$ cat config.mk
export PLATFORM = asap7
export DESIGN_NAME = crypto_ctrl_core
export DESIGN_NICKNAME = d
export VERILOG_FILES = /design/src/rtl/crypto_ctrl_core.sv
export SDC_FILE = /design/constraint.sdc
export NUM_CORES = 2
export LEC_CHECK = 0
export ABC_AREA = 1
export BUFFER_PORTS_ARGS = -buffer_cell BUFx3_ASAP7_75t_R
export CORE_MARGIN = 0.75
export CORE_UTILIZATION = 45
export CORNER = WC
export DETAILED_ROUTE_END_ITERATION = 10
export GPL_TIMING_DRIVEN = 0
export PLACE_DENSITY_LB_ADDON = 0.1
export SLEW_MARGIN = 15
export SYNTH_ARGS = -nofsm -noshare
export SYNTH_HDL_FRONTEND = slang
export SYNTH_SLANG_ARGS = --single-unit
export TNS_END_PERCENT = 20
$ cat constraint.sdc
# times in ps, capacitances in fF
create_clock -name clk -period 2040 [get_ports clk]
set_clock_uncertainty 10 [all_clocks]
set_input_delay 306 -clock clk [delete_from_list [all_inputs] [get_ports clk]]
set_output_delay 306 -clock clk [all_outputs]
set_load 0.5 [all_outputs]
$ cat src/rtl/crypto_ctrl_core.sv
// -----------------------------------------------------------------------------
// crypto_ctrl_core
// Fetch/decode/execute controller for the cryptography processor. It holds a
// unified instruction/data memory that is filled through a manual write port,
// then runs the stored program. The program can load immediates into A and B,
// store to memory, and run encrypt/decrypt on an external ALU. The ALU is
// driven over a start/done handshake with a timeout, and its result goes to C.
//
// Ports
//   clk, rst          clock; synchronous active-high reset
//   c_data_in         manual write data
//   c_addr_in         manual write address
//   manual_we         manual write enable; also freezes the FSM
//   alu_res_in        ALU result, valid while alu_done=1
//   alu_done          ALU completion strobe (only honoured in WAIT)
//   alu_start         one-cycle ALU launch pulse (high during START)
//   alu_mode          0 = encrypt, 1 = decrypt; valid START through WAIT
//   c_out_A/B/C       register contents
//   c_we              one-cycle pulse after a core memory write
//   c_addr_out        address of the last core memory write
//   c_data_out        data of the last core memory write
//   pc                program counter
//   halted            FSM is in HALT
//   err               sticky fault (illegal opcode or ALU timeout)
// -----------------------------------------------------------------------------
module crypto_ctrl_core #(
   parameter int DATA_W      = 8,
   parameter int ADDR_W      = 8,
   parameter int ALU_TIMEOUT = 16
) (
   input  logic              clk,
   input  logic              rst,
   input  logic [DATA_W-1:0] c_data_in,
   input  logic [ADDR_W-1:0] c_addr_in,
   input  logic              manual_we,
   input  logic [DATA_W-1:0] alu_res_in,
   input  logic              alu_done,
   output logic              alu_start,
   output logic              alu_mode,
   output logic [DATA_W-1:0] c_out_A,
   output logic [DATA_W-1:0] c_out_B,
   output logic [DATA_W-1:0] c_out_C,
   output logic              c_we,
   output logic [ADDR_W-1:0] c_addr_out,
   output logic [DATA_W-1:0] c_data_out,
   output logic [ADDR_W-1:0] pc,
   output logic              halted,
   output logic              err
);

   localparam int DEPTH = 2 ** ADDR_W;
   // The counter holds 0 .. ALU_TIMEOUT-1, which is one value per WAIT cycle.
   localparam int CNT_W = (ALU_TIMEOUT > 1) ? $clog2(ALU_TIMEOUT) : 1;
   localparam logic [CNT_W-1:0] CNT_LAST = CNT_W'(ALU_TIMEOUT - 1);

   localparam logic [3:0] OP_NOP = 4'h0;
   localparam logic [3:0] OP_STI = 4'h1;
   localparam logic [3:0] OP_LDA = 4'h2;
   localparam logic [3:0] OP_LDB = 4'h3;
   localparam logic [3:0] OP_ENC = 4'h6;
   localparam logic [3:0] OP_DEC = 4'h7;
   localparam logic [3:0] OP_STC = 4'h8;
   localparam logic [3:0] OP_HLT = 4'hF;

   typedef enum logic [2:0] {
      ST_FETCH = 3'd0,
      ST_OPND1 = 3'd1,
      ST_OPND2 = 3'd2,
      ST_START = 3'd3,
      ST_WAIT  = 3'd4,
      ST_HALT  = 3'd5
   } state_t;

   state_t             state;
   state_t             nxt;
   logic [DATA_W-1:0]  mem [DEPTH];
   logic [DATA_W-1:0]  word;
   logic [3:0]         word_op;
   logic [3:0]         ir;          // opcode field of the fetched instruction
   logic [ADDR_W-1:0]  sti_addr;
   logic [CNT_W-1:0]   cnt;

   logic               pc_inc;
   logic               ir_ld;
   logic               ld_a;
   logic               ld_b;
   logic               ld_c;
   logic               addr_ld;
   logic               core_we;
   logic [ADDR_W-1:0]  wr_addr;
   logic [DATA_W-1:0]  wr_data;
   logic               cnt_clr;
   logic               cnt_inc;
   logic               err_set;

   // Combinational memory read at the program counter.
   assign word    = mem[pc];
   assign word_op = word[DATA_W-1 -: 4];

   // State register.
   always_ff @(posedge clk) begin
      if (rst) begin
         state <= ST_FETCH;
      end else begin
         state <= nxt;
      end
   end

   // Next-state and datapath control decode.
   always_comb begin
      nxt     = state;
      pc_inc  = 1'b0;
      ir_ld   = 1'b0;
      ld_a    = 1'b0;
      ld_b    = 1'b0;
      ld_c    = 1'b0;
      addr_ld = 1'b0;
      core_we = 1'b0;
      wr_addr = {ADDR_W{1'b0}};
      wr_data = {DATA_W{1'b0}};
      cnt_clr = 1'b0;
      cnt_inc = 1'b0;
      err_set = 1'b0;
      if (manual_we) begin
         // A manual write freezes everything, so core and manual writes
         // can never collide on the memory port.
         nxt = state;
      end else begin
         case (state)
            ST_FETCH: begin
               ir_ld  = 1'b1;
               pc_inc = 1'b1;
               case (word_op)
                  OP_NOP:                         nxt = ST_FETCH;
                  OP_STI, OP_LDA, OP_LDB, OP_STC: nxt = ST_OPND1;
                  OP_ENC, OP_DEC:                 nxt = ST_START;
                  OP_HLT:                         nxt = ST_HALT;
                  default: begin
                     nxt     = ST_HALT;
                     err_set = 1'b1;
                  end
               endcase
            end
            ST_OPND1: begin
               pc_inc = 1'b1;
               nxt    = ST_FETCH;
               case (ir)
                  OP_LDA: ld_a = 1'b1;
                  OP_LDB: ld_b = 1'b1;
                  OP_STI: begin
                     addr_ld = 1'b1;
                     nxt     = ST_OPND2;
                  end
                  OP_STC: begin
                     core_we = 1'b1;
                     wr_addr = word[ADDR_W-1:0];
                     wr_data = c_out_C;
                  end
                  default: nxt = ST_FETCH;
               endcase
            end
            ST_OPND2: begin
               pc_inc  = 1'b1;
               core_we = 1'b1;
               wr_addr = sti_addr;
               wr_data = word;
               nxt     = ST_FETCH;
            end
            ST_START: begin
               cnt_clr = 1'b1;
               nxt     = ST_WAIT;
            end
            ST_WAIT: begin
               if (alu_done) begin
                  ld_c = 1'b1;
                  nxt  = ST_FETCH;
               end else if (cnt == CNT_LAST) begin
                  // This was WAIT cycle ALU_TIMEOUT without a done.
                  nxt     = ST_HALT;
                  err_set = 1'b1;
               end else begin
                  cnt_inc = 1'b1;
               end
            end
            ST_HALT: nxt = ST_HALT;
            default: begin
               nxt     = ST_HALT;
               err_set = 1'b1;
            end
         endcase
      end
   end

   // Datapath registers and registered status outputs.
   always_ff @(posedge clk) begin
      if (rst) begin
         pc         <= {ADDR_W{1'b0}};
         ir         <= 4'h0;
         c_out_A    <= {DATA_W{1'b0}};
         c_out_B    <= {DATA_W{1'b0}};
         c_out_C    <= {DATA_W{1'b0}};
         sti_addr   <= {ADDR_W{1'b0}};
         cnt        <= {CNT_W{1'b0}};
         c_we       <= 1'b0;
         c_addr_out <= {ADDR_W{1'b0}};
         c_data_out <= {DATA_W{1'b0}};
         alu_start  <= 1'b0;
         alu_mode   <= 1'b0;
         halted     <= 1'b0;
         err        <= 1'b0;
      end else begin
         c_we      <= core_we;
         // Registered from the next state so the pulse coincides with START.
         alu_start <= (nxt == ST_START);
         halted    <= (nxt == ST_HALT);
         if (err_set) begin
            err <= 1'b1;
         end
         if (pc_inc) begin
            pc <= pc + ADDR_W'(1);
         end
         if (ir_ld) begin
            ir       <= word_op;
            alu_mode <= (word_op == OP_DEC);
         end else if ((state == ST_WAIT) && (nxt != ST_WAIT)) begin
            alu_mode <= 1'b0;
         end
         if (ld_a) begin
            c_out_A <= word;
         end
         if (ld_b) begin
            c_out_B <= word;
         end
         if (ld_c) begin
            c_out_C <= alu_res_in;
         end
         if (addr_ld) begin
            sti_addr <= word[ADDR_W-1:0];
         end
         if (cnt_clr) begin
            cnt <= {CNT_W{1'b0}};
         end else if (cnt_inc) begin
            cnt <= cnt + CNT_W'(1);
         end
         if (core_we) begin
            c_addr_out <= wr_addr;
            c_data_out <= wr_data;
         end
      end
   end

   // Memory write port; contents survive reset, and no write happens in a
   // reset cycle.
   always_ff @(posedge clk) begin
      if (!rst) begin
         if (manual_we) begin
            mem[c_addr_in] <= c_data_in;
         end else if (core_we) begin
            mem[wr_addr] <= wr_data;
         end
      end
   end

endmodule

==> results.yml <==
outcome:
  status: "finished clean"
critical_path:
  r2r_cells: 23
  arrival_ps: 1798
  path_buf_inv: 8
  crit_chain: "BUFx12f -> BUFx4f -> BUFx3 -> BUFx4f -> BUFx3 -> NOR2x1 -> OAI21x1 -> AOI21x1 -> OAI21x1 -> AOI21x1 -> OAI21x1 -> AOI21x1 -> INVx1 -> AOI21x1 -> OAI21x1 -> NAND2x1 -> AOI21x1 -> NOR2x1 -> NAND2x1 -> BUFx2 -> BUFx2 -> OAI21x1 -> OAI21x1"
  worstPathMaxFanout: 10
  crit_family: "buffers and inverters"
  cp_slowest_cell: "BUFx2"
  timing.critical_path.mode_cell: "OAI21x1"
  cp.depth: 23
  setup.worst_path.end: "mem[71][4]"
  worst_ep_required_time_ps: 2177
  crit_type: "reg -> reg"
  regToRegSetupSlack_ps: 380
  r2r-end: "mem[71][4]"
  critPathCaptureType: "flop"
  critPathLaunchType: "flop"
  cpPeakStageDelay_ps: 145
routing:
  drc_errors: 0
  viasPerCell: 10.47
  wl_per_cell_um: 6.786
  first_iter_violations: 3652
  route.layer.m2.wl_um: 30170
  drt-pass1-iter-count: 6
  wl_m4_um: 24150
  vias: 170000
  ant_nets: 0
  totalWireLength_um: 110200
  dr_wl_m3_um: 43880
sta:
  period_share_pct: 81.39
  tns_ps: 0
  rsz0062_at_grt: "false"
  finalHoldViolations: 0
  hold-worst-slack_ps: 69.11
  maxSlewViolCount: 0
  worstMarginPinSlew_ps: 309.6
  finalCriticalPeriod_ps: 1660
  fmax_ghz: 0.6023
  finalSetupViolations: 0
  slew-limit-headroom_pct: 3.255
finish:
  antenna_cells: 0
  instances_no_fill: 16240
  drive_gt1_share_pct: 15.70
  syn_to_final_growth_pct: 5.788
  nNetsFinal: 15440
  nFillCells: 22260
die:
  core.rowCount: 239
  start_util_pct: 45.26
  die_w_um: 66.35
  pin_count: 81
  die_y_um: 66.35
  coreArea_um2: 4182
  die_area_um2: 4402
cts:
  cts_tree: "done"
  ctsHoldBuffers: 0
  cts_resized: 0
  clockBufferDepth: 4
  cts_buffers: 141
  root_buffer: "BUFx16f"
  clk_pin_slew_ps: 21
  post-cts-setup-buffers: 0
  h-tree-depth: 4
  worstSkewPairLatency_ps: 186
  clock-sinks: 2128
global_routing:
  gr-total-overflow: 0
  grt_max_degree: 24
  grt_pass1_wl_um: 131400
  grt_pass1_vias: 120400
  grtUsageTotal_pct: 28.57
placed_design:
  dp.cells: 15990
  gp_congestion: 0.8045
  place.port_buffers: 78
  dp_hpwl_um: 76660
yosys:
  syn_inst: 15170
  synth_area_um2: 1892
  avgSynthCellArea_um2: 0.1247
  ys_top_cells_by_area: "DFFHQNx1 (33%), OAI21x1 (22%), NAND3x1 (9.0%), NAND2x1 (8.2%), INVx1 (5.3%)"
  synth_xor_area_share_pct: 0
  ys_seq_area_share_pct: 32.79
  ys_warn_count: 1
  synth_comb_area_leader: "compound AO/OA/AOI/OAI gates"
  synth.distinct_cells: 42
  synth_top_area_share_pct: 32.79
  synth_seq_cells: 2128
  synthSimpleGateAreaFrac_pct: 21.79
  synth_compound_area_share_pct: 33.03
  synth_top_area_cell: "DFFHQNx1"
  synth_nets: 15200
  synth_fa_ha_area_share_pct: 0
power_and_ir_drop:
  leakage_nw: 25890
  vdd_drop_max_mv: 1.292
  power.density_nw_per_um2: 1302
run:
  maxCapViolCount: 0
worst_hold_path:
  hold_class: "reg -> reg"
## sequential cells by signal (all words and copies together), names as in the netlist, named ones only
signal	cells
sti_addr	8
pc	8
cnt	4
alu_start	1
c_out_A	8
c_addr_out	8
c_out_B	8
c_out_C	8
halted	1
ir	4
alu_mode	1
mem	2048
state	3
c_data_out	8
c_we	1
err	1
## power breakdown
| part | switching (mW) | internal, mW | leakage [nW] |
|---|---|---|---|
| Combinational | 0.356 | 0.126 | 18800 |
| Sequential | 0.0165 | 1.03 | 5410 |
| Clock | 0.414 | 0.641 | 1690 |
## metrics by stage
step	util (%)	total power, mW	setup WS, ps	cell area [um^2]
2_1_floorplan	-	1.381	1125	1892
3_3_place_gp	45.92	1.545	545.7	1920
3_5_place_dp	46.00	1.548	542.2	1924
4_1_cts	47.86	2.549	529.3	2001
5_1_grt	47.88	2.596	495.8	2002
6_report	47.88	2.607	379.7	2002
## cell families after synthesis
kind of cell | after synthesis
compound gates | 5590
flops | 2128
simple gates | 3739
buf+inv | 3716
## worst reg2reg max path, stage delays in order, from the launching register on
cell	delay, ps
DFFHQNx1	89
BUFx12f	42
BUFx4f	108
BUFx3	102
BUFx4f	153
BUFx3	143
NOR2x1	86
OAI21x1	36
AOI21x1	21
OAI21x1	36
AOI21x1	37
OAI21x1	57
AOI21x1	62
INVx1	36
AOI21x1	34
OAI21x1	31
NAND2x1	27
AOI21x1	60
NOR2x1	63
NAND2x1	39
BUFx2	124
BUFx2	149
OAI21x1	67
OAI21x1	18
## Yosys cell counts
cell / count
AND2x2: 113
AND2x4: 1
AND3x1: 46
AND4x1: 2
AND5x1: 2
AO21x1: 857
AO21x2: 1
AO221x1: 3
AO22x1: 7
AO32x1: 3
AOI211x1: 31
AOI21x1: 651
AOI221x1: 2
AOI22x1: 25
BUFx12f: 42
BUFx2: 610
BUFx3: 435
BUFx4: 41
BUFx4f: 127
BUFx5: 30
BUFx6f: 110
BUFx8: 1
DFFHQNx1: 2128
INVx1: 2295
INVx2: 11
INVx3: 7
INVx4: 6
INVx8: 1
NAND2x1: 1775
NAND2x2: 103
NAND3x1: 1062
NOR2x1: 562
NOR2x2: 21
NOR3x1: 6
OA211x2: 12
OA21x2: 413
OA22x2: 3
OAI21x1: 3543
OAI22x1: 39
OR2x2: 1
OR3x1: 44
OR4x1: 1
## metal layers
layer | vias up | global-route usage [%] | share of wire [%]
M6 | 43 | 0.9145 | 0.82
M2 | 93800 | 52.05 | 27
M7 | - | 0.09206 | 0.071
M5 | 693 | 16.80 | 10
M1 | 49280 | - | -
M3 | 21200 | 48.56 | 40
M4 | 4978 | 25.46 | 22
## how the worst min path moves through the flow
stage | slack (ps) | cells past startpoint | startpoint | end
finish | 69 | 1 | err | err
global route | 74 | 1 | err | err
detailed placement | 69 | 1 | err | err
CTS | 70 | 1 | err | err
global placement | 69 | 1 | err | err
floorplan | 66 | 1 | err | err
## layout by cell type (no fill, tap or decap), drive strengths merged, types with 25 or more instances in the layout
master	count
AND3	46
NOR2	583
OAI21	3543
AOI211	31
AND2	114
DFFHQN	2128
INV	2346
NAND2	1878
NAND3	1062
AOI21	651
OAI22	39
AOI22	25
OR3	44
AO21	858
BUF	1715
OA21	413
## final cells by class
cell class	instances	area (um^2)	area share [%]
multi-input cells	9329	1037	51.82
inverters	2320	102.2	5.105
clock inverters	29	3.485	0.1741
plain buffers	1396	132.3	6.606
well taps	719	20.97	1.047
clock buffers	221	74.21	3.707
flip-flops and latches	2128	620.5	31.00
repair buffers	98	10.88	0.5433
Note: power is estimated with default switching activity, not from simulation.
